The PDK used here is IHP SG13G2 with a modified .lib file: the timing, capacitance and power values were changed, while the .lef, .gds and wire RC files are unchanged. All results below are for the modified .lib, and differ from what the original PDK gives.

### config.mk
export PLATFORM = ihp-sg13g2
export DESIGN_NAME = obj_bbox_track
export DESIGN_NICKNAME = d
export VERILOG_FILES = /design/src/rtl/obj_bbox_pkg.sv /design/src/rtl/hv_counter.sv /design/src/rtl/obj_bbox_track.sv
export SDC_FILE = /design/constraint.sdc
export NUM_CORES = 1
export LEC_CHECK = 0
export BUFFER_PORTS_ARGS = -buffer_cell sg13g2_buf_4
export CORE_ASPECT_RATIO = 1.2
export CORE_MARGIN = 17
export CORE_UTILIZATION = 69
export CTS_BUF_LIST = sg13g2_buf_2 sg13g2_buf_4 sg13g2_buf_8
export CTS_CLUSTER_SIZE = 4
export DETAILED_ROUTE_END_ITERATION = 16
export HOLD_SLACK_MARGIN = 0.06
export LIB_FILES = /design/modified/sg13g2_stdcell_typ_1p20V_25C.lib
export PLACE_DENSITY = 0.9
export SKIP_LAST_GASP = 1
export SYNTH_ARGS = -nofsm -noshare
export SYNTH_HDL_FRONTEND = slang
export SYNTH_SLANG_ARGS = --single-unit
### constraint.sdc
create_clock -name clk -period 9 [get_ports clk]
set_input_delay 0.9 -clock clk [delete_from_list [all_inputs] [get_ports clk]]
set_output_delay 0.9 -clock clk [all_outputs]
set_load 0.02 [all_outputs]
### src/rtl/obj_bbox_pkg.sv
// Shared types and constants for the object bounding-box tracker.
package obj_bbox_pkg;

  typedef enum logic [1:0] {IDLE, ACTIVE, RESULT} state_t;

  // Accumulator coordinate width; must cover the largest CW in use.
  localparam int unsigned BBOX_CW = 16;

  localparam logic [23:0] OVERLAY_RGB = 24'hFF0000;

  typedef struct packed {
    logic [BBOX_CW-1:0] x0;
    logic [BBOX_CW-1:0] y0;
    logic [BBOX_CW-1:0] x1;
    logic [BBOX_CW-1:0] y1;
  } bbox_t;

endpackage

### src/rtl/hv_counter.sv
// Pixel coordinate generator: saturating hcnt/vcnt driven by de, plus vsync rising-edge detect.
module hv_counter #(
  parameter int unsigned IMG_W = 200,
  parameter int unsigned IMG_H = 164,
  parameter int unsigned CW    = 12
) (
  input  logic          clk,
  input  logic          rst,
  input  logic          en,
  input  logic          de,
  input  logic          vsync,
  output logic [CW-1:0] hcnt,
  output logic [CW-1:0] vcnt,
  output logic          vs_rise_c,
  output logic          pix_ok_c,
  output logic          last_c
);

  localparam logic [CW-1:0] H_MAX = CW'(IMG_W - 1);
  localparam logic [CW-1:0] V_MAX = CW'(IMG_H - 1);

  logic de_d;
  logic vs_d;
  logic h_full;
  logic v_full;
  logic run_c;

  assign vs_rise_c = vsync & ~vs_d;
  assign run_c     = en & ~vs_rise_c;
  assign pix_ok_c  = run_c & de & ~h_full & ~v_full;
  assign last_c    = pix_ok_c & (hcnt == H_MAX) & (vcnt == V_MAX);

  // h_full/v_full mark that the last legal column/line was consumed; later pixels are dropped.
  always_ff @(posedge clk) begin
    if (rst) begin
      de_d   <= 1'b0;
      vs_d   <= 1'b0;
      hcnt   <= '0;
      vcnt   <= '0;
      h_full <= 1'b0;
      v_full <= 1'b0;
    end else begin
      de_d <= de;
      vs_d <= vsync;
      if (!run_c) begin
        hcnt   <= '0;
        vcnt   <= '0;
        h_full <= 1'b0;
        v_full <= 1'b0;
      end else begin
        if (!de) begin
          hcnt   <= '0;
          h_full <= 1'b0;
        end else if (!h_full) begin
          if (hcnt == H_MAX) h_full <= 1'b1;
          else               hcnt   <= hcnt + CW'(1);
        end
        if (de_d && !de) begin
          if (vcnt == V_MAX) v_full <= 1'b1;
          else               vcnt   <= vcnt + CW'(1);
        end
      end
    end
  end

endmodule

### src/rtl/obj_bbox_track.sv
// Tracks the bounding box, center and pixel count of foreground pixels per video frame.
// Optional red box/center overlay on the video output when BBOX_OVERLAY_EN is defined.
module obj_bbox_track
  import obj_bbox_pkg::*;
#(
  parameter int unsigned IMG_W   = 200,
  parameter int unsigned IMG_H   = 164,
  parameter int unsigned DW      = 24,
  parameter int unsigned CW      = 12,
  parameter int unsigned FG_POL  = 0,
  parameter int unsigned MIN_PIX = 500
) (
  input  logic            clk,
  input  logic            rst,
  input  logic [DW-1:0]   i_binary,
  input  logic            i_hsync,
  input  logic            i_vsync,
  input  logic            i_de,
  output logic [DW-1:0]   o_binary,
  output logic            o_hsync,
  output logic            o_vsync,
  output logic            o_de,
  output logic [CW-1:0]   o_x0,
  output logic [CW-1:0]   o_y0,
  output logic [CW-1:0]   o_x1,
  output logic [CW-1:0]   o_y1,
  output logic [CW-1:0]   o_cx,
  output logic [CW-1:0]   o_cy,
  output logic [2*CW-1:0] o_pix_cnt,
  output logic [2*CW-1:0] o_box_area,
  output logic            o_valid,
  output logic            o_found
);

  localparam bbox_t ACC_CLR = '{x0: {BBOX_CW{1'b1}}, y0: {BBOX_CW{1'b1}},
                                x1: {BBOX_CW{1'b0}}, y1: {BBOX_CW{1'b0}}};

  state_t            state;
  bbox_t             acc;
  logic [2*CW-1:0]   cnt;
  logic [CW-1:0]     hcnt;
  logic [CW-1:0]     vcnt;
  logic              vs_rise_c;
  logic              pix_ok_c;
  logic              last_c;
  logic              fg_c;
  logic [DW-1:0]     pix_out_c;
  logic [BBOX_CW-1:0] hx_c;
  logic [BBOX_CW-1:0] vy_c;

  hv_counter #(.IMG_W(IMG_W), .IMG_H(IMG_H), .CW(CW)) u_hv (
    .clk       (clk),
    .rst       (rst),
    .en        (state == ACTIVE),
    .de        (i_de),
    .vsync     (i_vsync),
    .hcnt      (hcnt),
    .vcnt      (vcnt),
    .vs_rise_c (vs_rise_c),
    .pix_ok_c  (pix_ok_c),
    .last_c    (last_c)
  );

  assign fg_c = (FG_POL != 0) ? (&i_binary) : ~(|i_binary);
  assign hx_c = BBOX_CW'(hcnt);
  assign vy_c = BBOX_CW'(vcnt);

  // Result arithmetic from the accumulated box.
  logic [CW-1:0]     bx0_c, by0_c, bx1_c, by1_c;
  logic [CW:0]       sum_x_c, sum_y_c, w_c, h_c;
  logic [2*CW+1:0]   area_full_c;
  logic              found_c;

  always_comb begin
    bx0_c       = CW'(acc.x0);
    by0_c       = CW'(acc.y0);
    bx1_c       = CW'(acc.x1);
    by1_c       = CW'(acc.y1);
    sum_x_c     = {1'b0, bx0_c} + {1'b0, bx1_c};
    sum_y_c     = {1'b0, by0_c} + {1'b0, by1_c};
    w_c         = {1'b0, bx1_c} - {1'b0, bx0_c} + (CW+1)'(1);
    h_c         = {1'b0, by1_c} - {1'b0, by0_c} + (CW+1)'(1);
    area_full_c = (2*CW+2)'(w_c) * (2*CW+2)'(h_c);
    found_c     = (cnt >= (2*CW)'(MIN_PIX));
  end

`ifdef BBOX_OVERLAY_EN
  localparam logic [DW+23:0] RED_EXT = {OVERLAY_RGB, {DW{1'b0}}};
  localparam logic [DW-1:0]  RED     = RED_EXT[DW+23 -: DW];

  logic in_x_c, in_y_c, hit_c;

  // Overlay uses the previously registered result against the current pixel position.
  always_comb begin
    in_x_c    = (hcnt >= o_x0) && (hcnt <= o_x1);
    in_y_c    = (vcnt >= o_y0) && (vcnt <= o_y1);
    hit_c     = pix_ok_c && o_found &&
                ((in_x_c && ((vcnt == o_y0) || (vcnt == o_y1))) ||
                 (in_y_c && ((hcnt == o_x0) || (hcnt == o_x1))) ||
                 ((hcnt == o_cx) && (vcnt == o_cy)));
    pix_out_c = hit_c ? RED : i_binary;
  end
`else
  assign pix_out_c = i_binary;
`endif

  always_ff @(posedge clk) begin
    if (rst) begin
      state      <= IDLE;
      acc        <= ACC_CLR;
      cnt        <= '0;
      o_binary   <= '0;
      o_hsync    <= 1'b0;
      o_vsync    <= 1'b0;
      o_de       <= 1'b0;
      o_x0       <= '0;
      o_y0       <= '0;
      o_x1       <= '0;
      o_y1       <= '0;
      o_cx       <= '0;
      o_cy       <= '0;
      o_pix_cnt  <= '0;
      o_box_area <= '0;
      o_valid    <= 1'b0;
      o_found    <= 1'b0;
    end else begin
      o_binary <= pix_out_c;
      o_hsync  <= i_hsync;
      o_vsync  <= i_vsync;
      o_de     <= i_de;
      o_valid  <= 1'b0;
      case (state)
        IDLE: begin
          if (vs_rise_c) begin
            acc   <= ACC_CLR;
            cnt   <= '0;
            state <= ACTIVE;
          end
        end
        ACTIVE: begin
          if (vs_rise_c) begin
            acc <= ACC_CLR;
            cnt <= '0;
          end else begin
            if (pix_ok_c && fg_c) begin
              if (cnt != {2*CW{1'b1}}) cnt <= cnt + (2*CW)'(1);
              if (hx_c < acc.x0) acc.x0 <= hx_c;
              if (hx_c > acc.x1) acc.x1 <= hx_c;
              if (vy_c < acc.y0) acc.y0 <= vy_c;
              if (vy_c > acc.y1) acc.y1 <= vy_c;
            end
            if (last_c) state <= RESULT;
          end
        end
        RESULT: begin
          o_valid    <= 1'b1;
          o_found    <= found_c;
          o_pix_cnt  <= cnt;
          o_x0       <= found_c ? bx0_c : '0;
          o_y0       <= found_c ? by0_c : '0;
          o_x1       <= found_c ? bx1_c : '0;
          o_y1       <= found_c ? by1_c : '0;
          o_cx       <= found_c ? sum_x_c[CW:1] : '0;
          o_cy       <= found_c ? sum_y_c[CW:1] : '0;
          o_box_area <= found_c ? area_full_c[2*CW-1:0] : '0;
          state      <= IDLE;
        end
        default: state <= IDLE;
      endcase
    end
  end

endmodule

### ihp-sg13g2_excerpts/config.mk
# Excerpt of ihp-sg13g2/config.mk
# A value set with ?= is a default, which the design's own settings replace.
export DONT_USE_CELLS += \
sg13g2_lgcp_1 \
sg13g2_sighold \
sg13g2_slgcp_1 \
sg13g2_dfrbp_2
export IO_PLACER_V ?= Metal2
export IO_PLACER_H ?= Metal3
export MIN_ROUTING_LAYER    ?= Metal2
export MAX_ROUTING_LAYER    ?= Metal5
### ihp-sg13g2_excerpts/tech.lef
# Excerpt of ihp-sg13g2/lef/sg13g2_tech.lef
LAYER Metal1
  TYPE ROUTING ;
  DIRECTION HORIZONTAL ;
  PITCH 0.42 ;
  WIDTH 0.16 ;
END Metal1
LAYER Metal2
  TYPE ROUTING ;
  DIRECTION VERTICAL ;
  PITCH 0.48 ;
  WIDTH 0.20 ;
END Metal2
LAYER Metal3
  TYPE ROUTING ;
  DIRECTION HORIZONTAL ;
  PITCH 0.42 ;
  WIDTH 0.20 ;
END Metal3
LAYER Metal4
  TYPE ROUTING ;
  DIRECTION VERTICAL ;
  PITCH 0.48 ;
  WIDTH 0.20 ;
END Metal4
LAYER Metal5
  TYPE ROUTING ;
  DIRECTION HORIZONTAL ;
  PITCH 0.42 ;
  WIDTH 0.20 ;
END Metal5
# Excerpt of ihp-sg13g2/lef/sg13g2_stdcell.lef
SITE CoreSite
  CLASS CORE ;
  SIZE 0.48 BY 3.78 ;
END CoreSite
### ihp-sg13g2_excerpts/setRC.tcl
# Excerpt of ihp-sg13g2/setRC.tcl
# Resistance in kohm and capacitance in pF, per um of wire. Final timing uses extracted values instead.
set_layer_rc -layer Metal2 -resistance 2.53519E-03 -capacitance 1.69121E-04
set_layer_rc -layer Metal3 -resistance 1.54329E-03 -capacitance 1.82832E-04
set_layer_rc -layer Metal4 -resistance 6.31424E-04 -capacitance 1.66454E-04
set_layer_rc -layer Metal5 -resistance 6.84051E-04 -capacitance 8.57431E-05
set_wire_rc -signal -resistance 2.07259E-03 -capacitance 1.73072E-04
set_wire_rc -clock -resistance 2.48603E-03 -capacitance 1.44812E-04
### ihp-sg13g2_excerpts/modified/cells.lib
/* modified .lib (not the original values) */
/* Excerpt of the modified library that the flow read. It holds, for a selection of cell families,
   the type with the most instances after synthesis of run 1. Some cells of the worst setup path
   after layout of run 1 are included. Some of that path's arcs have their delay table, with only
   the index points near the path's slews and loads. Where several tables fit an arc's edges, the
   slowest sets its delay; tables that set no delay on this path are left out. Further tables are
   examples, with their first few index points only. Everything else is left out. */
/* /design/modified/sg13g2_stdcell_typ_1p20V_25C.lib (modified) */
library (sg13g2_stdcell_typ_1p20V_25C) {
  delay_model : table_lookup;
  capacitive_load_unit (1,pf);
  leakage_power_unit : "1pW";
  time_unit : "1ns";
  voltage_unit : "1V";
  nom_voltage : 1.2;
  power_lut_template (POWER_7x7ds1) {
    variable_1 : input_transition_time;
    variable_2 : total_output_net_capacitance;
  }
  lu_table_template (TIMING_DELAY_7x7ds1) {
    variable_1 : input_net_transition;
    variable_2 : total_output_net_capacitance;
  }
  power_lut_template (passive_POWER_7x1ds1) {
    variable_1 : input_transition_time;
  }
  cell (sg13g2_a21oi_1) {
    area : 9.072;
    cell_leakage_power : 175.15;
    pin (Y) {
      direction : "output";
      function : "!((A1*A2)+B1)";
    }
    pin (A1) {
      direction : "input";
      capacitance : 0.00241114;
    }
    pin (A2) {
      direction : "input";
      capacitance : 0.00243959;
    }
    pin (B1) {
      direction : "input";
      capacitance : 0.00230263;
    }
  }
  cell (sg13g2_a21oi_2) {
    area : 14.5152;
    pin (Y) {
      direction : "output";
      function : "!((A1*A2)+B1)";
      timing () {
        related_pin : "A1";
        timing_sense : negative_unate;
        timing_type : combinational;
        cell_rise (TIMING_DELAY_7x7ds1) {
          index_1 ("0.0186, 0.0966");
          index_2 ("0.001, 0.0468, 0.078");
          values ( \
            "0.0401278, 0.167809, 0.252862", \
            "0.06326, 0.198239, 0.283725" \
          );
        }
      }
    }
    pin (A1) {
      direction : "input";
      capacitance : 0.00465043;
    }
    pin (A2) {
      direction : "input";
      capacitance : 0.00486422;
    }
    pin (B1) {
      direction : "input";
      capacitance : 0.00451209;
    }
  }
  cell (sg13g2_and2_1) {
    area : 9.072;
    cell_leakage_power : 167.884;
    pin (X) {
      direction : "output";
      function : "(A*B)";
    }
    pin (A) {
      direction : "input";
      capacitance : 0.00211032;
    }
    pin (B) {
      direction : "input";
      capacitance : 0.00210498;
    }
  }
  cell (sg13g2_and3_1) {
    area : 12.7008;
    pin (X) {
      direction : "output";
      function : "(A*B*C)";
      timing () {
        related_pin : "A";
        timing_sense : positive_unate;
        timing_type : combinational;
        cell_rise (TIMING_DELAY_7x7ds1) {
          index_1 ("0.0186, 0.0966, 0.174, 0.3294");
          index_2 ("0.001, 0.0234, 0.039");
          values ( \
            "0.118669, 0.218471, 0.276502", \
            "0.160644, 0.26112, 0.319531", \
            "0.191201, 0.293703, 0.352143", \
            "0.235559, 0.341118, 0.399668" \
          );
        }
      }
    }
    pin (A) {
      direction : "input";
      capacitance : 0.00210465;
    }
    pin (B) {
      direction : "input";
      capacitance : 0.00208696;
    }
    pin (C) {
      direction : "input";
      capacitance : 0.00209366;
    }
  }
  cell (sg13g2_buf_1) {
    area : 7.2576;
    cell_leakage_power : 142.309;
    pin (X) {
      direction : "output";
      function : "A";
      timing () {
        related_pin : "A";
        timing_sense : positive_unate;
        timing_type : combinational;
        cell_rise (TIMING_DELAY_7x7ds1) {
          index_1 ("0.174, 0.3294");
          index_2 ("0.001, 0.0234, 0.039");
          values ( \
            "0.106902, 0.175902, 0.220773", \
            "0.136895, 0.208785, 0.253572" \
          );
        }
      }
    }
    pin (A) {
      direction : "input";
      capacitance : 0.00271607;
    }
  }
  cell (sg13g2_dfrbpq_1) {
    area : 48.9888;
    cell_leakage_power : 556.462;
    pin (Q) {
      direction : "output";
      function : "IQ";
      timing () {
        related_pin : "CLK";
        timing_sense : non_unate;
        timing_type : rising_edge;
        cell_rise (TIMING_DELAY_7x7ds1) {
          index_1 ("0.0186, 0.0966");
          index_2 ("0.0234, 0.039, 0.0648");
          values ( \
            "0.272514, 0.325793, 0.414193", \
            "0.319433, 0.372855, 0.460815" \
          );
        }
      }
    }
    pin (CLK) {
      direction : "input";
      capacitance : 0.00229883;
      internal_power () {
        rise_power (passive_POWER_7x1ds1) {
          index_1 ("0.0186, 0.0966");
          values ( \
            "0.0153551, 0.0148181" \
          );
        }
      }
    }
    pin (D) {
      direction : "input";
      capacitance : 0.00117828;
    }
    pin (RESET_B) {
      direction : "input";
      capacitance : 0.00422193;
    }
    ff (IQ,IQN) {
      clear : "RESET_B'";
      clocked_on : "CLK";
      next_state : "D";
    }
  }
  cell (sg13g2_inv_1) {
    area : 5.4432;
    cell_leakage_power : 97.655;
    pin (Y) {
      direction : "output";
      function : "!(A)";
      timing () {
        related_pin : "A";
        timing_sense : negative_unate;
        timing_type : combinational;
        cell_rise (TIMING_DELAY_7x7ds1) {
          index_1 ("0.0186, 0.0966, 0.174");
          index_2 ("0.001, 0.0234, 0.039");
          values ( \
            "0.0234438, 0.0967825, 0.146076", \
            "0.0454101, 0.145212, 0.19647", \
            "0.0563836, 0.183574, 0.24081" \
          );
        }
      }
    }
    pin (A) {
      direction : "input";
      capacitance : 0.00243733;
    }
  }
  cell (sg13g2_mux2_1) {
    area : 18.144;
    cell_leakage_power : 263.583;
    pin (X) {
      direction : "output";
      function : "(!S*A0)+(S*A1)";
      timing () {
        related_pin : "A0";
        timing_sense : positive_unate;
        timing_type : combinational;
        cell_rise (TIMING_DELAY_7x7ds1) {
          index_1 ("0.0186, 0.0966");
          index_2 ("0.001, 0.0234, 0.039");
          values ( \
            "0.0762072, 0.144328, 0.187146", \
            "0.110464, 0.178905, 0.221816" \
          );
        }
      }
    }
    pin (A0) {
      direction : "input";
      capacitance : 0.00316983;
    }
    pin (A1) {
      direction : "input";
      capacitance : 0.00328846;
    }
    pin (S) {
      direction : "input";
      capacitance : 0.00575735;
    }
  }
  cell (sg13g2_nand2_1) {
    area : 7.2576;
    cell_leakage_power : 80.4331;
    pin (Y) {
      direction : "output";
      function : "!(A*B)";
      internal_power () {
        related_pin : "B";
        rise_power (POWER_7x7ds1) {
          index_1 ("0.0186, 0.0966");
          index_2 ("0.001, 0.0234, 0.039");
          values ( \
            "0.00291559, 0.00313611, 0.00309922", \
            "0.00268757, 0.00293264, 0.00294041" \
          );
        }
      }
    }
    pin (A) {
      direction : "input";
      capacitance : 0.00251076;
    }
    pin (B) {
      direction : "input";
      capacitance : 0.00259096;
    }
  }
  cell (sg13g2_nand4_1) {
    area : 10.8864;
    pin (Y) {
      direction : "output";
      function : "!(A*B*C*D)";
      timing () {
        related_pin : "B";
        timing_sense : negative_unate;
        timing_type : combinational;
        cell_rise (TIMING_DELAY_7x7ds1) {
          index_1 ("0.3294, 0.6408, 1.263");
          index_2 ("0.001, 0.0234");
          values ( \
            "0.116442, 0.276725", \
            "0.147113, 0.374109", \
            "0.178509, 0.499114" \
          );
        }
      }
    }
    pin (A) {
      direction : "input";
      capacitance : 0.0024978;
    }
    pin (B) {
      direction : "input";
      capacitance : 0.002619;
    }
    pin (C) {
      direction : "input";
      capacitance : 0.00263529;
    }
    pin (D) {
      direction : "input";
      capacitance : 0.00260943;
    }
  }
  cell (sg13g2_nor2_1) {
    area : 7.2576;
    cell_leakage_power : 103.654;
    pin (Y) {
      direction : "output";
      function : "!(A+B)";
    }
    pin (A) {
      direction : "input";
      capacitance : 0.00325353;
    }
    pin (B) {
      direction : "input";
      capacitance : 0.00312339;
    }
  }
  cell (sg13g2_nor3_2) {
    area : 16.3296;
    pin (Y) {
      direction : "output";
      function : "!(A+B+C)";
      timing () {
        related_pin : "B";
        timing_sense : negative_unate;
        timing_type : combinational;
        cell_fall (TIMING_DELAY_7x7ds1) {
          index_1 ("0.0186, 0.0966");
          index_2 ("0.001, 0.0468");
          values ( \
            "0.0293757, 0.0893127", \
            "0.0599041, 0.142277" \
          );
        }
      }
    }
    pin (A) {
      direction : "input";
      capacitance : 0.00616287;
    }
    pin (B) {
      direction : "input";
      capacitance : 0.00615443;
    }
    pin (C) {
      direction : "input";
      capacitance : 0.00596188;
    }
  }
  cell (sg13g2_o21ai_1) {
    area : 9.072;
    cell_leakage_power : 135.505;
    pin (Y) {
      direction : "output";
      function : "!((A1+A2)*B1)";
      timing () {
        related_pin : "A2";
        timing_sense : negative_unate;
        timing_type : combinational;
        cell_rise (TIMING_DELAY_7x7ds1) {
          index_1 ("0.0186, 0.0966, 0.174");
          index_2 ("0.001, 0.0234");
          values ( \
            "0.0491264, 0.181746", \
            "0.0738338, 0.211673", \
            "0.0911753, 0.240908" \
          );
        }
      }
    }
    pin (A1) {
      direction : "input";
      capacitance : 0.0028321;
    }
    pin (A2) {
      direction : "input";
      capacitance : 0.0028061;
    }
    pin (B1) {
      direction : "input";
      capacitance : 0.00269609;
    }
  }
  cell (sg13g2_or2_1) {
    area : 9.072;
    cell_leakage_power : 118.342;
    pin (X) {
      direction : "output";
      function : "(A+B)";
    }
    pin (A) {
      direction : "input";
      capacitance : 0.00199969;
    }
    pin (B) {
      direction : "input";
      capacitance : 0.00186067;
    }
  }
  cell (sg13g2_or3_2) {
    area : 14.5152;
    pin (X) {
      direction : "output";
      function : "(A+B+C)";
      timing () {
        related_pin : "A";
        timing_sense : positive_unate;
        timing_type : combinational;
        cell_rise (TIMING_DELAY_7x7ds1) {
          index_1 ("0.174, 0.3294");
          index_2 ("0.001, 0.0468");
          values ( \
            "0.19898, 0.300581", \
            "0.260632, 0.368379" \
          );
        }
      }
    }
    pin (A) {
      direction : "input";
      capacitance : 0.00209441;
    }
    pin (B) {
      direction : "input";
      capacitance : 0.00204245;
    }
    pin (C) {
      direction : "input";
      capacitance : 0.00194134;
    }
  }
  cell (sg13g2_tiehi) {
    area : 7.2576;
    cell_leakage_power : 113.229;
    pin (L_HI) {
      direction : "output";
      function : "1";
    }
  }
  cell (sg13g2_xnor2_1) {
    area : 14.5152;
    cell_leakage_power : 225.93;
    pin (Y) {
      direction : "output";
      function : "!(A^B)";
      timing () {
        related_pin : "A";
        timing_sense : positive_unate;
        timing_type : combinational;
        when : "B";
        cell_rise (TIMING_DELAY_7x7ds1) {
          index_1 ("0.0966, 0.174");
          index_2 ("0.001, 0.0234, 0.039");
          values ( \
            "0.0872844, 0.145213, 0.18173", \
            "0.105088, 0.16395, 0.200608" \
          );
        }
      }
      timing () {
        related_pin : "A";
        timing_sense : non_unate;
        timing_type : combinational;
        cell_rise (TIMING_DELAY_7x7ds1) {
          index_1 ("0.0966, 0.174");
          index_2 ("0.001, 0.0234, 0.039, 0.0648");
          values ( \
            "0.0688278, 0.18361, 0.259458, 0.384499", \
            "0.0831996, 0.206948, 0.283452, 0.408542" \
          );
        }
      }
      internal_power () {
        related_pin : "B";
        rise_power (POWER_7x7ds1) {
          index_1 ("0.0186, 0.0966");
          index_2 ("0.001, 0.0234, 0.039");
          values ( \
            "0.0116934, 0.0116448, 0.0113795", \
            "0.0111977, 0.0114294, 0.0113731" \
          );
        }
      }
    }
    pin (A) {
      direction : "input";
      capacitance : 0.00517205;
    }
    pin (B) {
      direction : "input";
      capacitance : 0.00468125;
    }
  }
}
Results with the modified .lib:
* Word-level counts from Yosys, hierarchy flattened
Index checks and enable logic that the tools add are counted.
** Operators by class
- $add $sub $neg :: 9
- Multipliers :: 1
- $lt $le $gt $ge :: 5
- Eq/ne operators :: 14
- Muxes and demuxes :: 27
- Bitwise logic cells :: 16
- Reductions and logical operators :: 17
** Operator list (count)
- 2-to-1 mux 64 bit :: 3
- one-hot mux 64 bit (2 select lines) :: 1
- 2-to-1 mux 24 bit :: 5
- 2-to-1 mux 12 bit :: 6
- 2-to-1 mux 16 bit :: 4
- one-hot mux 24 bit (2 select lines) :: 1
- > comparator 12 x 16 -> 1 bit :: 2
- < comparator 12 x 16 -> 1 bit :: 2
- adder 12 x 12 -> 13 bit :: 2
- adder 13 x 1 -> 13 bit, second input constant :: 2
- subtractor 12 x 12 -> 13 bit :: 2
- adder 12 x 1 -> 12 bit, second input constant :: 2
- adder 24 x 1 -> 24 bit, second input constant :: 1
- == test 12 x 8 -> 1 bit, second input constant :: 2
- >= comparator 24 x 9 -> 1 bit, second input constant :: 1
- multiplier 13 x 13 -> 24 bit :: 1
- != test 24 bit, second input constant :: 1
- OR reduction 24 bit :: 1
- AND reduction 4 bit :: 5
- != test 3 bit, second input constant :: 6
- NOT 1 bit :: 9
- bitwise AND 1 bit :: 7
- 2-to-1 mux 2 bit :: 3
- AND reduction 2 bit :: 3
- other kinds (13) :: 17
** Storage, ports and cells
- Register bits :: 265
- Input bits :: 29
- Word-level logic and storage cells :: 113

* Longest topological paths before layout
Gate-level depths: netlist of run 1.
- Depth in word-level cells :: 12
- Gate-level depth with buffers :: 41
- Gate-level depth less buffers :: 26

* Cells and area by module
A second synthesis of run 1 with hierarchy kept.
** Unflattened totals
- Cell total of the unflattened synthesis :: 3314
- Area total of the unflattened synthesis :: 42837.8 sq um
** By module, submodules not included
- obj_bbox_track :: instances 1, cells an instance 3154, area each 40174.3 sq um, seq. area each 11022.5 sq um
- hv_counter :: instances 1, cells an instance 160, area each 2663.5 sq um, seq. area each 1371.7 sq um

* Worst setup path before layout of run 1
Ideal clock, no wire load.
- Kind :: register to register
- From :: register acc[49] (netlist bit)
- To :: register o_box_area[23]
- Setup time :: 0.150 ns
- Arrival time :: 4.519 ns
- Setup slack :: 4.330 ns
- Stages on the path, launching flop included :: 39
- Buffers on the path :: 12
- Period minus slack after synthesis :: 4.670 ns
- Path through :: dfrbpq_1 > buf_8 > nand2b_2 > buf_4 > or3_1 > buf_2 > a21o_1 > buf_1 > nor2_1 > a21o_1 > buf_4 > mux2_1 > buf_4 > nor4_1 > or3_1 > buf_2 > nor4_1 > or4_1 > [3 not listed] > buf_2 > or2_1 > xor2_1 > and2_1 > a21o_1 > buf_8 > a22oi_1 > or4_1 > buf_4 > a221oi_1 > buf_2 > or3_2 > buf_8 > a221oi_1 > o21ai_1 > xnor2_1 > nand2_2 > a21oi_2
** On the way
- Longest elaborated chain between the ends :: 4
** RTL lines
- start, declared :: RTL line obj_bbox_track.sv:39 : bbox_t acc;
- subtractor 12 x 12 -> 13 bit :: RTL line obj_bbox_track.sv:81 : w_c = {1'b0, bx1_c} - {1'b0, bx0_c} + (CW+1)'(1);
- adder 13 x 1 -> 13 bit :: RTL line obj_bbox_track.sv:81
- multiplier 13 x 13 -> 24 bit :: RTL line obj_bbox_track.sv:83 : area_full_c = (2*CW+2)'(w_c) * (2*CW+2)'(h_c);
- 2-to-1 mux 24 bit :: RTL line obj_bbox_track.sv:165 : o_box_area <= found_c ? area_full_c[2*CW-1:0] : '0;
- end signal, assigned :: RTL line obj_bbox_track.sv:165
- end, declared :: RTL line obj_bbox_track.sv:30 : output logic [2*CW-1:0] o_box_area,
No other way between the ends.
A chain may end at the register's enable or synchronous reset.

* Worst setup path in the final report of run 1
- From :: register acc[3] (netlist bit)
- To :: register o_box_area[23]
** On the way
- Longest elaborated chain between the ends :: 4
** RTL lines
- subtractor 12 x 12 -> 13 bit :: RTL line obj_bbox_track.sv:82 : h_c = {1'b0, by1_c} - {1'b0, by0_c} + (CW+1)'(1);
- adder 13 x 1 -> 13 bit :: RTL line obj_bbox_track.sv:82
- multiplier 13 x 13 -> 24 bit :: RTL line obj_bbox_track.sv:83
- 2-to-1 mux 24 bit :: RTL line obj_bbox_track.sv:165
No other way between the ends.

* The excerpt's cells in the synthesized netlist of run 1
** Instances and area
- nand2_1 :: count 384, total area 2786.9 sq um
- nor2_1 :: count 355, total area 2576.4 sq um
- buf_1 :: count 297, total area 2155.5 sq um
- a21oi_1 :: count 279, total area 2531.1 sq um
- o21ai_1 :: count 269, total area 2440.4 sq um
- xnor2_1 :: count 263, total area 3817.5 sq um
- dfrbpq_1 :: count 251, total area 12296.2 sq um
- inv_1 :: count 81, total area 440.9 sq um
- and2_1 :: count 78, total area 707.6 sq um
- nand4_1 :: count 55, total area 598.8 sq um
- mux2_1 :: count 37, total area 671.3 sq um
- and3_1 :: count 31, total area 393.7 sq um
- or2_1 :: count 28, total area 254.0 sq um
- a21oi_2 :: count 10, total area 145.2 sq um
- nor3_2 :: count 8, total area 130.6 sq um
- or3_2 :: count 2, total area 29.0 sq um
- tiehi :: count 1, total area 7.3 sq um
- other types (25) :: count 1063, total area 11943.9 sq um
- all cells :: count 3492, total area 43926.4 sq um

* Cell delays on the worst setup path of the routed design of run 1
Extracted parasitics: loads include the wires, and delays are computed at the effective capacitance, not at the whole load.
** Launch
- Kind :: register to register
- Launch clock arrival :: 0.3480 ns
** Arc by arc
- dfrbpq_1 :: timing arc CLK -> Q, transitions rise -> rise, wire delay to the input 0.0000 ns, input slew 0.0220 ns, output load 0.0306 pF, cell delay 0.2991 ns, output arrival 0.6471 ns
- xnor2_1 :: timing arc A -> Y, transitions rise -> rise, wire delay to the input 0.0002 ns, input slew 0.1595 ns, output load 0.0332 pF, cell delay 0.2503 ns, output arrival 0.8976 ns
- buf_1 :: timing arc A -> X, transitions rise -> rise, wire delay to the input 0.0004 ns, input slew 0.2489 ns, output load 0.0208 pF, cell delay 0.1836 ns, output arrival 1.0816 ns
- nand2_1 :: timing arc A -> Y, transitions rise -> fall, wire delay to the input 0.0002 ns, input slew 0.0977 ns, output load 0.0094 pF, cell delay 0.1158 ns, output arrival 1.1976 ns
- a21oi_1 :: timing arc A1 -> Y, transitions fall -> rise, wire delay to the input 0.0001 ns, input slew 0.0908 ns, output load 0.0294 pF, cell delay 0.2285 ns, output arrival 1.4261 ns
- nand3b_1 :: timing arc B -> Y, transitions rise -> fall, wire delay to the input 0.0005 ns, input slew 0.2490 ns, output load 0.0316 pF, cell delay 0.4045 ns, output arrival 1.8311 ns
- nand4_1 :: timing arc B -> Y, transitions fall -> rise, wire delay to the input 0.0008 ns, input slew 0.3548 ns, output load 0.0122 pF, cell delay 0.2013 ns, output arrival 2.0332 ns
- and3_1 :: timing arc B -> X, transitions rise -> rise, wire delay to the input 0.0002 ns, input slew 0.1542 ns, output load 0.0194 pF, cell delay 0.2774 ns, output arrival 2.3109 ns
- nand2_1 :: timing arc B -> Y, transitions rise -> fall, wire delay to the input 0.0003 ns, input slew 0.1272 ns, output load 0.0414 pF, cell delay 0.3051 ns, output arrival 2.6163 ns
- nor2_1 :: timing arc A -> Y, transitions fall -> rise, wire delay to the input 0.0016 ns, input slew 0.3013 ns, output load 0.0101 pF, cell delay 0.1853 ns, output arrival 2.8032 ns
- xor2_1 :: timing arc A -> X, transitions rise -> rise, wire delay to the input 0.0001 ns, input slew 0.1451 ns, output load 0.0100 pF, cell delay 0.1494 ns, output arrival 2.9527 ns
- nand3_1 :: timing arc A -> Y, transitions rise -> fall, wire delay to the input 0.0001 ns, input slew 0.0974 ns, output load 0.0237 pF, cell delay 0.2652 ns, output arrival 3.2179 ns
- [4 not listed]
- nor2_2 :: timing arc B -> Y, transitions rise -> fall, wire delay to the input 0.0001 ns, input slew 0.0990 ns, output load 0.0099 pF, cell delay 0.0659 ns, output arrival 4.1187 ns
- a221oi_1 :: timing arc A2 -> Y, transitions fall -> rise, wire delay to the input 0.0001 ns, input slew 0.0495 ns, output load 0.0095 pF, cell delay 0.1945 ns, output arrival 4.3132 ns
- and3_1 :: timing arc A -> X, transitions rise -> rise, wire delay to the input 0.0001 ns, input slew 0.1706 ns, output load 0.0076 pF, cell delay 0.2199 ns, output arrival 4.5332 ns
- nor3_2 :: timing arc B -> Y, transitions rise -> fall, wire delay to the input 0.0000 ns, input slew 0.0675 ns, output load 0.0044 pF, cell delay 0.0541 ns, output arrival 4.5873 ns
- or4_1 :: timing arc A -> X, transitions fall -> fall, wire delay to the input 0.0000 ns, input slew 0.0440 ns, output load 0.0219 pF, cell delay 0.3664 ns, output arrival 4.9538 ns
- a221oi_1 :: timing arc C1 -> Y, transitions fall -> rise, wire delay to the input 0.0006 ns, input slew 0.1428 ns, output load 0.0166 pF, cell delay 0.2119 ns, output arrival 5.1663 ns
- or3_2 :: timing arc A -> X, transitions rise -> rise, wire delay to the input 0.0002 ns, input slew 0.2501 ns, output load 0.0119 pF, cell delay 0.2540 ns, output arrival 5.4205 ns
- a221oi_1 :: timing arc B2 -> Y, transitions rise -> fall, wire delay to the input 0.0001 ns, input slew 0.0606 ns, output load 0.0048 pF, cell delay 0.0777 ns, output arrival 5.4982 ns
- o21ai_1 :: timing arc A2 -> Y, transitions fall -> rise, wire delay to the input 0.0000 ns, input slew 0.0795 ns, output load 0.0097 pF, cell delay 0.1216 ns, output arrival 5.6199 ns
- xnor2_1 :: timing arc A -> Y, transitions rise -> rise, wire delay to the input 0.0002 ns, input slew 0.1109 ns, output load 0.0058 pF, cell delay 0.1030 ns, output arrival 5.7230 ns
- nand2_2 :: timing arc B -> Y, transitions rise -> fall, wire delay to the input 0.0000 ns, input slew 0.0694 ns, output load 0.0060 pF, cell delay 0.0738 ns, output arrival 5.7968 ns
- a21oi_2 :: timing arc A1 -> Y, transitions fall -> rise, wire delay to the input 0.0001 ns, input slew 0.0749 ns, output load 0.0017 pF, cell delay 0.0589 ns, output arrival 5.8558 ns
** At the end point
- Arrival time :: 5.8558 ns
- Data required time :: 9.2050 ns
- Setup slack :: 3.3492 ns

Results with the modified .lib:
==> impl_results.md, run 1 <==
* Outcome: finished, violations left
* Failing checks: max-fanout violations
* Crit-path slowest cell: nand3b_1
* Setup crit start kind: flip-flop
* Seq cells post-synth at around 250
* Die Height at about 310 um
* Switching pwr at ~0.77 mW
* Hold Path Class: reg -> reg
* Largest stage delay, worst path at ~0.40 ns
* Largest area contributor in the netlist: dfrbpq_1
* Post-synthesis mux area share at 0.0166
* Grt total ovfl at 0
* Internal Power at roughly 3.1 mW
* Metal3 WL at between 30 and 40 mm
* Xor/xnor share of the synthesized area at 0.117
* Unrepaired setup endpoints after global routing: no
* Setup TNS at 0 ns
* First-pass GRT wire length at roughly 160 mm
* Critical Path Most Common Cell: a221oi_1
* Critical Path Fanout Max at 8
* Final Total Pwr at 3.88 mW
* Largest net degree at the start of global routing at 17
* Core Area at approximately 0.063 sq mm
* Fin nets at between 3k and 4k
* Clock Tree Buf Depth at 3
* Gate Count Post-Synth at roughly 3.5k
* Clk Tree Root Cell: buf_8
* Fin crit period at 5.65 ns
* DRT iter0 DRCs at about 2.7k
* PwrDens at ~82 mW/mm^2
* Leak at around 2000 nW
* Net Sw Frac at 0.199
* # hold bufs at CTS at 0
* Vias at ~26k
* FMAX at between 150 and 200 MHz
* Distinct cells, synth at 42
* Synth Warn # at 1
* Final Skew at about 0.018 ns
* Compound-cell area share of the yosys netlist at 0.186
* Clock share of power at 0.272
* Clk sink count at around 250
* Crit path capture type: flip-flop
* Worst Max-Slew Pin Slew at approximately 0.64 ns
* H-tree Lvls at 4
* Share of layout cells above drive strength 1 at 0.0827
* Dpl cell area at about 0.046 sq mm
* CTS tree: built
* FF-to-FF setup slack at approximately 3.3 ns
* Synth top area share at 0.280
* Hold_sp: acc[62]
* Area delta synth->final at 8.31%
* WL Metal2 at a little over 50 mm
* Logic pwr share at 0.183
* Overall routed net length at between 100 and 150 mm
* Worst EP arrival at between 5 and 6 ns
* Final Max Slew Viols at 0
* Post-synthesis sequential area ratio at 0.280
* Maximum vdd drop at 2070 uV
* Detail Placement HPWL at 84.1 mm
* Post-CTS resize count at 0
* Area share of and/or/nand/nor cells after synthesis at 0.295
* Top cells by area, synth: dfrbpq_1, xnor2_1, nand2_1
* Largest family of logic cells by synthesized area: simple AND/OR/NAND/NOR gates
* Per-cell routed wire length at 28.1 um
* Max-cap violations at 0
* Stages on worst setup path at 27
* Endpoints failing setup at 0
* Fin. Hold Viols at 0
* Finished Layout Cells at roughly 3.7k
* Reg2Reg Depth at 27
* Worst-skew pair later-pin latency at roughly 0.36 ns
* Die area at just over 0.08 sq mm
* Port Buf Inserts at 177
* Initial antenna violation count at 0
* Cts bufs inserted at 80
* WP buf/inv at 1
* Gr usage total at 0.163
* Register share of total power at 0.545
* Final worst path period share at 0.628
* Crit-path leading delay family: simple AND/OR/NAND/NOR gates
* Fin Hold WS at 0.349 ns
* Slew HR at 0.744
* DRC violations left at 0
* Critical path class: reg -> reg
* RePlAce Congestion at 0.637
* Drt pass-1 iters at 5
* Synth Flop Type: dfrbpq_1
* Vias in the first global route at 23.6k
* Netlist Area Pre-Place at roughly 0.044 sq mm
* Placed insts at 3,665
* Worst flop-to-flop path endpoint: o_box_area[23]
* Hold Path Sink: acc[62]
* Worst flop-to-flop path startpoint: acc[3]
* Initial Utilization at 0.702
* Data required, critical path at 9.20 ns
* Commonest cells after routing, fill and taps aside: nand2_1, nor2_1, a21oi_1
* Final ANT Viol Nets at 0
* Antenna Cells at 0
* Via density at ~6.9
* Pins over their fanout limit at 1
* Clock transition at path regs at 0.03 ns
* Boundary Pins at between 150 and 200
* Tapcells at 0
* Die Width at 264 um
* Mapped Avg Cell Area at 12.6 sq um
* Most common cell after layout, fill and taps aside: nand2_1
* Hold Crit Depth at 1
* Post-CTS Repair Setup Buffers at 0
* CP startpoint: acc[3]
* Final Cell Area at between 0.04 and 0.05 sq mm
* Metal4 WL at 14.8 mm
* Row Count at ~70
## per-stage QoR
| step | worst slack (ns) | utilization |
|---|---|---|
| 2_1_floorplan | 4.33 | - |
| 3_3_place_gp | 3.79 | 0.730 |
| 3_5_place_dp | 3.53 | 0.730 |
| 4_1_cts | 3.52 | 0.760 |
| 5_1_grt | 3.02 | 0.760 |
| 6_report | 3.35 | 0.760 |
## state kept, by name (all words and copies together), names as in the netlist, 2 cells and up
signal,count
o_y1,12
o_y0,12
u_hv.hcnt,12
o_cy,12
o_pix_cnt,24
state,2
o_cx,12
o_box_area,24
u_hv.vcnt,12
cnt,24
o_x1,12
o_binary,24
acc,50
o_x0,12
## worst reg2reg max path: stages, from the launching register on
cell and delay [ns]:
dfrbpq_1 0.30, xnor2_1 0.25, buf_1 0.18, nand2_1 0.12, a21oi_1 0.23, nand3b_1 0.40
nand4_1 0.20, and3_1 0.28, nand2_1 0.31, nor2_1 0.19, xor2_1 0.15, nand3_1 0.27
nand3_1 0.25, mux2_1 0.21, or4_1 0.27, a21oi_2 0.11, nor2_2 0.07, a221oi_1 0.19
and3_1 0.22, nor3_2 0.05, or4_1 0.37, a221oi_1 0.21, or3_2 0.25, a221oi_1 0.08
o21ai_1 0.12, xnor2_1 0.10, nand2_2 0.07, a21oi_2 0.06
## kinds of logic after synthesis
group | Yosys count
compound gates | 807
flops | 251
xor+xnor | 353
simple gates | 1494
mux | 40
other cells | 1
buf+inv | 546
## per-layer routing
metal / global-route usage / part of all wire / up-vias
Metal5: 0 / 0.0042 / -
Metal4: 0.0328 / 0.14 / 75
Metal2: 0.426 / 0.48 / 11800
Metal3: 0.217 / 0.37 / 1942
Metal1: - / - / 12200
## power groups by stage
stage	logic, mW	clock network [mW]	registers [mW]
floorplan	0.580	0	2.13
global placement	0.663	0	2.13
detailed placement	0.687	0	2.13
CTS	0.691	1.05	2.12
global route	0.764	1.11	2.12
finish	0.710	1.05	2.12
## final cells by class
class	count	area, sq um
fill	2742	15000
inverter	82	448
clock buffer	81	1910
tie	251	1820
timing repair buffer	387	4090
clock inverter	1	5.44
multi-input combinational	2694	27000
sequential	251	12300
## cells in the mapped netlist (31+ instances only)
cell type	n
nand2_1	384
nor2_1	355
buf_1	297
a21oi_1	279
o21ai_1	269
xnor2_1	263
dfrbpq_1	251
nand3_1	157
a22oi_1	103
buf_2	100
nor3_1	100
a21o_1	92
xor2_1	90
nor2b_1	83
inv_1	81
nand2b_1	80
and2_1	78
nand4_1	55
a221oi_1	54
buf_4	54
nor4_1	40
mux2_1	37
and3_1	31
## worst max-delay path by stage
stage | endpoint | slack, ns
after floorplan | o_box_area[23] | 4.33
after global placement | o_box_area[23] | 3.79
after global routing | o_box_area[22] | 3.02
after detailed placement | o_box_area[23] | 3.53
after CTS | o_box_area[23] | 3.52
final | o_box_area[23] | 3.35
Power figures use the tool's default switching activity.
==> run 2, diff against run 1 <==
--- a/config.mk
+++ b/config.mk
@@ -8,13 +8,13 @@
 export BUFFER_PORTS_ARGS = -buffer_cell sg13g2_buf_4
 export CORE_ASPECT_RATIO = 1.2
 export CORE_MARGIN = 17
-export CORE_UTILIZATION = 69
+export CORE_UTILIZATION = 64
 export CTS_BUF_LIST = sg13g2_buf_2 sg13g2_buf_4 sg13g2_buf_8
 export CTS_CLUSTER_SIZE = 4
 export DETAILED_ROUTE_END_ITERATION = 16
 export HOLD_SLACK_MARGIN = 0.06
 export LIB_FILES = /design/modified/sg13g2_stdcell_typ_1p20V_25C.lib
-export PLACE_DENSITY = 0.9
+export PLACE_DENSITY = 0.84
 export SKIP_LAST_GASP = 1
 export SYNTH_ARGS = -nofsm -noshare
 export SYNTH_HDL_FRONTEND = slang
==> constraint.sdc (replaced) <==
create_clock -name clk -period 5.6 [get_ports clk]
set_input_delay 0.56 -clock clk [delete_from_list [all_inputs] [get_ports clk]]
set_output_delay 0.56 -clock clk [all_outputs]
set_load 0.02 [all_outputs]
Results with the modified .lib:
==> impl_results.md, run 2 (synthesized netlist as in run 1, its figures left out) <==
* Leak at 2510 nW (+28%)
* Endpoints failing setup at 0 (unchanged)
* Max-cap violations at 0 (unchanged)
* Critical Path Fanout Max at 7 (-1)
* Grt total ovfl at 0 (unchanged)
* Fin. Hold Viols at 0 (unchanged)
* First-pass GRT wire length at 157 mm (-3.2%)
* DRT iter0 DRCs at 2,242 (-16%)
* Final Skew at 0.0182 ns (+0.0000634 ns)
* Maximum vdd drop at 3340 uV (+61%)
* Reg with most FFs: acc
* Data required, critical path at 5.82 ns (-3.38 ns)
* Final Max Slew Viols at 0 (unchanged)
* Worst-skew pair later-pin latency at 0.38 ns (+0.02 ns)
* Port Buf Inserts at 177 (unchanged)
* Most common cell after layout, fill and taps aside: nand2_1
* H-tree Lvls at 4 (unchanged)
* Final worst path period share at 0.939 (+0.311)
* Crit-path slowest cell: or4_1
* Gr usage total at 0.149 (-0.0146)
* Setup crit start kind: flip-flop
* Core Area at 0.0676 sq mm (+8.1%)
* Tapcells at 0 (unchanged)
* Initial Utilization at 0.650 (-0.0525)
* CTS tree: built
* Slew HR at 0.763 (+0.0195)
* Placed insts at 3,677 (+0.33%)
* Die Width at 273 um (+3.3%)
* Share of layout cells above drive strength 1 at 0.0854 (+0.00263)
* Final setup margin at 0.340 ns (-3.01 ns)
* Boundary Pins at 178 (unchanged)
* Failing checks: max-fanout violations
* FMAX at 190 MHz (+7.4%)
* Largest stage delay, worst path at 0.41 ns (about the same)
* Outcome: finished, violations left
* Finished Layout Cells at 3,772 (+0.67%)
* Final Cell Area at 0.0478 sq mm (+0.50%)
* DRC violations left at 0 (unchanged)
* Die area at 0.0877 sq mm (+6.9%)
* Fin nets at 3,801 (+0.66%)
* Crit path capture type: flip-flop
* Per-cell routed wire length at 27.1 um (-3.6%)
* Antenna Cells at 0 (unchanged)
* Commonest cells after routing, fill and taps aside: nand2_1, nor2_1, a21oi_1
* Row Count at 75 (+4.2%)
* Die Height at 321 um (+3.4%)
* Hold Path Class: reg -> reg
* Worst Max-Slew Pin Slew at 0.594 ns (-0.0488 ns)
* PwrDens at 130 mW/mm^2 (+60%)
* Vias in the first global route at 23.3k (-1.3%)
* Critical path class: reg -> reg
* FF-to-FF setup slack at 0.34 ns (-3.01 ns)
* Largest net degree at the start of global routing at 17 (unchanged)
* Vias at 25.3k (-2.8%)
* Clk sink count at 251 (unchanged)
* Clk Tree Root Cell: buf_8
* Pins over their fanout limit at 1 (unchanged)
* Drt pass-1 iters at 5 (unchanged)
* Fin Hold WS at 0.338 ns (-0.0116 ns)
* Clock Tree Buf Depth at 3 (unchanged)
* DP Worst Slack at 0.302 ns (-3.23 ns)
* Dpl cell area at 0.0458 sq mm (+0.20%)
* Area delta synth->final at 8.84%
* Max FFs per register at 50 (unchanged)
* Initial antenna violation count at 0 (unchanged)
* Via density at 6.71 (-3.4%)
* Critical Path Most Common Cell: nand3_1
* Fin crit period at 5.26 ns (-0.391 ns)
* Detail Placement HPWL at 84.2 mm (about the same)
* Worst EP arrival at 5.48 ns (-0.38 ns)
* Clock transition at path regs at 0.03 ns (about the same)
* Overall routed net length at 102 mm (-3.0%)
* Final ANT Viol Nets at 0 (unchanged)
* RePlAce Congestion at 0.612 (-3.9%)
* Cts bufs inserted at 80 (unchanged)
-- run 2: through the flow --
stage           util  setup TNS (ns)  power [mW]
6_report       0.707               0        6.22
5_1_grt        0.707         -0.0109        6.40
4_1_cts        0.705               0        6.19
3_5_place_dp   0.677               0        4.54
3_3_place_gp   0.677               0        4.50
2_1_floorplan      -               0        4.35
-- run 2: area by class of cell --
type,instances,area (sq um)
flip-flops and latches,251,12300
clock inverters,1,5.44
repair buffers,412,4310
fillers,3259,19800
clock buffers,81,1910
inverters,82,448
multi-input cells,2694,27000
tie cells,251,1820
-- run 2: final timing paths --
| check | from | to | cells past startpoint |
|---|---|---|---|
| min | u_hv.v_full | u_hv.v_full | 2 |
| max | acc[48] | o_box_area[23] | 27 |
| max reg2reg | acc[48] | o_box_area[23] | 27 |
| min reg2reg | u_hv.v_full | u_hv.v_full | 2 |
-- run 2: worst max-delay path, delay by kind of cell (launching register included) --
| kind | cells | cell delay [ns] |
|---|---|---|
| flip-flops | 1 | 0.26 |
| AND/OR/NAND/NOR | 15 | 3.23 |
| buffers and inverters | 1 | 0.17 |
| XOR/XNOR | 3 | 0.42 |
| AO/OA/AOI/OAI | 8 | 1.02 |
-- run 2: timing repair --
action / in CTS / in global routing
endpoints found under the setup margin: 0 / 8
setup buffers: 0 / 13
hold buffers: 0 / 0
gates resized for setup: 0 / 4
-- run 2: report_power, final --
group	internal, mW	switching [mW]	total (mW)
clock	1.09	0.591	1.68
sequential	3.38	0.0165	3.40
combinational	0.524	0.616	1.14
total	5.00	1.22	6.22
-- run 2: routing by layer --
layer / GRT usage / vias to the layer above / wire, um
Metal5: 0.000396 / - / 306
Metal4: 0.0297 / 41 / 12900
Metal3: 0.206 / 1584 / 39600
Metal2: 0.378 / 11500 / 49400
Metal1: - / 12200 / -
==> run 3, diff against run 2 <==
--- a/config.mk
+++ b/config.mk
@@ -6,15 +6,17 @@
 export NUM_CORES = 1
 export LEC_CHECK = 0
 export BUFFER_PORTS_ARGS = -buffer_cell sg13g2_buf_4
+export CELL_PAD_IN_SITES_DETAIL_PLACEMENT = 2
+export CELL_PAD_IN_SITES_GLOBAL_PLACEMENT = 2
 export CORE_ASPECT_RATIO = 1.2
 export CORE_MARGIN = 17
-export CORE_UTILIZATION = 64
+export CORE_UTILIZATION = 40
 export CTS_BUF_LIST = sg13g2_buf_2 sg13g2_buf_4 sg13g2_buf_8
 export CTS_CLUSTER_SIZE = 4
 export DETAILED_ROUTE_END_ITERATION = 16
 export HOLD_SLACK_MARGIN = 0.06
 export LIB_FILES = /design/modified/sg13g2_stdcell_typ_1p20V_25C.lib
-export PLACE_DENSITY = 0.84
+export PLACE_DENSITY_LB_ADDON = 0.1
 export SKIP_LAST_GASP = 1
 export SYNTH_ARGS = -nofsm -noshare
 export SYNTH_HDL_FRONTEND = slang
Results with the modified .lib:
==> impl_results.md, run 3 (synthesized netlist as in run 1, its figures left out) <==
* Outcome: finished, violations left
* Failing checks: max-fanout violations
* Critical Path Fanout Max at 7 (unchanged)
* GR peak layer: Metal2
* Die Width at 337 um (+23%)
* Vias in the first global route at 25.9k (+11%)
* Commonest cells after routing, fill and taps aside: nand2_1, nor2_1, buf_1
* Crit-path slowest cell: a221oi_1
* Detail Placement HPWL at 107 mm (+27%)
* FF-to-FF setup slack at 0.31 ns (-0.03 ns)
* Register share of total power at 0.535 (-0.012)
* Tapcells at 0 (unchanged)
* Worst Max-Slew Pin Slew at 0.609 ns (+0.0148 ns)
* FMAX at 189 MHz (-0.57%)
* Metal2 Track Usage GR at 0.320 (-0.0582)
* Largest stage delay, worst path at 0.34 ns (-0.07 ns)
* RePlAce Congestion at 0.577 (-5.9%)
* Hold Path Class: in -> reg
* H-tree Lvls at 4 (unchanged)
* Data required, critical path at 5.85 ns (+0.03 ns)
* Gr usage total at 0.124 (-0.0252)
* Leak at 7060 nW (+180%)
* Largest net degree at the start of global routing at 17 (unchanged)
* Clock share of power at 0.273 (+0.003)
* CP startpoint: acc[48]
* Placed insts at 3,703 (+0.71%)
* DRC violations left at 0 (unchanged)
* PwrDens at 131 mW/mm^2 (+0.71%)
* Logic pwr share at 0.192 (+0.009)
* Worst flop-to-flop path endpoint: o_box_area[23]
* Row Count at 95 (+27%)
* Core Util, Final at 0.447 (-0.260)
* CTS tree: built
* Fin. Hold Viols at 0 (unchanged)
* Clk sink count at 251 (unchanged)
* Final ANT Viol Nets at 0 (unchanged)
* Overall routed net length at 129 mm (+26%)
* # hold bufs at CTS at 0 (unchanged)
* Critical path class: reg -> reg
* Die Height at 397 um (+24%)
* Max FFs per register at 50 (unchanged)
* Net Sw Frac at 0.210 (+0.0134)
* Initial Utilization at 0.405 (-0.244)
* Reg2Reg Depth at 31 (+15%)
* Boundary Pins at 178 (unchanged)
* Endpoints failing setup at 0 (unchanged)
* Switching pwr at 1.34 mW (+9.1%)
* Drt pass-1 iters at 5 (unchanged)
* Worst flop-to-flop path startpoint: acc[48]
* Final Skew at 0.0307 ns (+0.0125 ns)
* Dpl cell area at 0.0460 sq mm (+0.47%)
* Vias at 24.9k (-1.4%)
* Setup TNS at 0 ns (unchanged)
* Share of layout cells above drive strength 1 at 0.0932 (+0.00781)
* Clock transition at path regs at 0.02 ns (about the same)
* Finished Layout Cells at 3,842 (+1.9%)
* Clock Tree Buf Depth at 3 (unchanged)
* Fin crit period at 5.29 ns (+0.0300 ns)
* Worst-skew pair later-pin latency at 0.42 ns (+0.04 ns)
* Per-cell routed wire length at 33.6 um (+24%)
* Core Area at 0.108 sq mm (+60%)
* Area delta synth->final at 10.4%
* Final Total Pwr at 6.36 mW (+2.2%)
* Reg with most FFs: acc
* Antenna Cells at 0 (unchanged)
* Critical Path Most Common Cell: xnor2_1
* Crit path capture type: flip-flop
* Grt total ovfl at 0 (unchanged)
* Final Max Slew Viols at 0 (unchanged)
* Maximum vdd drop at 5880 uV (+76%)
* Fillers at 7,546 (+130%)
* First-pass GRT wire length at 193 mm (+23%)
* Internal Power at 5.01 mW (+0.37%)
* Final worst path period share at 0.945 (+0.00536)
* Grt Metal3 use at 0.180 (-0.0258)
* Initial antenna violation count at 0 (unchanged)
* Port Buf Inserts at 177 (unchanged)
* Setup crit start kind: flip-flop
* Via density at 6.49 (-3.2%)
* CP endpoint: o_box_area[23]
* Fin nets at 3,871 (+1.8%)
* Metal4 Resource Use GR at 0.00747 (-0.0222)
* Slew HR at 0.757 (-0.00591)
* Cts bufs inserted at 80 (unchanged)
* Die area at 0.134 sq mm (+52%)
* Final Cell Area at 0.0485 sq mm (+1.4%)
* Most common cell after layout, fill and taps aside: nand2_1
* Clk Tree Root Cell: buf_8
* DRT iter0 DRCs at 1,704 (-24%)
* Max-cap violations at 0 (unchanged)
* Worst EP arrival at 5.54 ns (+0.06 ns)
* Pins over their fanout limit at 1 (unchanged)
run 3: cell type report:
type,instances,area (sq um),area share
flip-flops and latches,251,12300,0.254
clock inverters,1,5.44,0.000112
repair buffers,482,4920,0.101
clock buffers,81,1910,0.0394
multi-input cells,2694,27100,0.559
tie cells,251,1820,0.0376
inverters,82,448,0.00924
run 3: critical path: cells and delay by family (launching register included):
family,cells,cell delay (ns)
and+or+nand+nor,14,2.57
AOI/OAI and AO/OA,7,1.04
xor gates and xnor gates,5,0.64
buffers and inverters,5,0.58
DFF,1,0.29
run 3: repair_timing:
action                     4_1_cts  5_1_grt
gates resized for setup          0       27
setup buffers                    2       55
pin swaps                        1       33
setup endpoints to repair        5        9
hold endpoints to repair         0        0
run 3: worst min path at each step:
| stage | startpoint | end | slack [ns] | cells after the start |
|---|---|---|---|---|
| after floorplan | u_hv.v_full | u_hv.v_full | 0.31 | 2 |
| after global placement | u_hv.v_full | u_hv.v_full | 0.33 | 2 |
| after detailed placement | acc[62] | acc[62] | 0.34 | 1 |
| after CTS | i_hsync | o_hsync | 0.25 | 2 |
| after global routing | i_hsync | o_hsync | 0.23 | 2 |
| final | i_hsync | o_hsync | 0.32 | 2 |
run 3: power by group through the flow:
| stage | logic, mW | registers, mW | clock network (mW) |
|---|---|---|---|
| 3_5_place_dp | 1.18 | 3.43 | 0 |
| 4_1_cts | 1.19 | 3.40 | 1.75 |
| 6_report | 1.22 | 3.40 | 1.73 |
| 2_1_floorplan | 0.932 | 3.42 | 0 |
| 3_3_place_gp | 1.14 | 3.43 | 0 |
| 5_1_grt | 1.33 | 3.40 | 1.84 |
run 3: per-layer routing:
| metal | up-vias | routed length (um) |
|---|---|---|
| Metal1 | 12400 | - |
| Metal2 | 11900 | 70700 |
| Metal3 | 697 | 51900 |
| Metal4 | 4 | 6410 |
| Metal5 | - | 32 |
run 3: through the flow:
step | hold slack [ns] | setup WS (ns)
after floorplan | 0.310 | 0.930
after global placement | 0.325 | 0.0834
after detailed placement | 0.344 | -0.190
after CTS | 0.250 | 0.0547
after global routing | 0.230 | -0.0828
final | 0.324 | 0.310
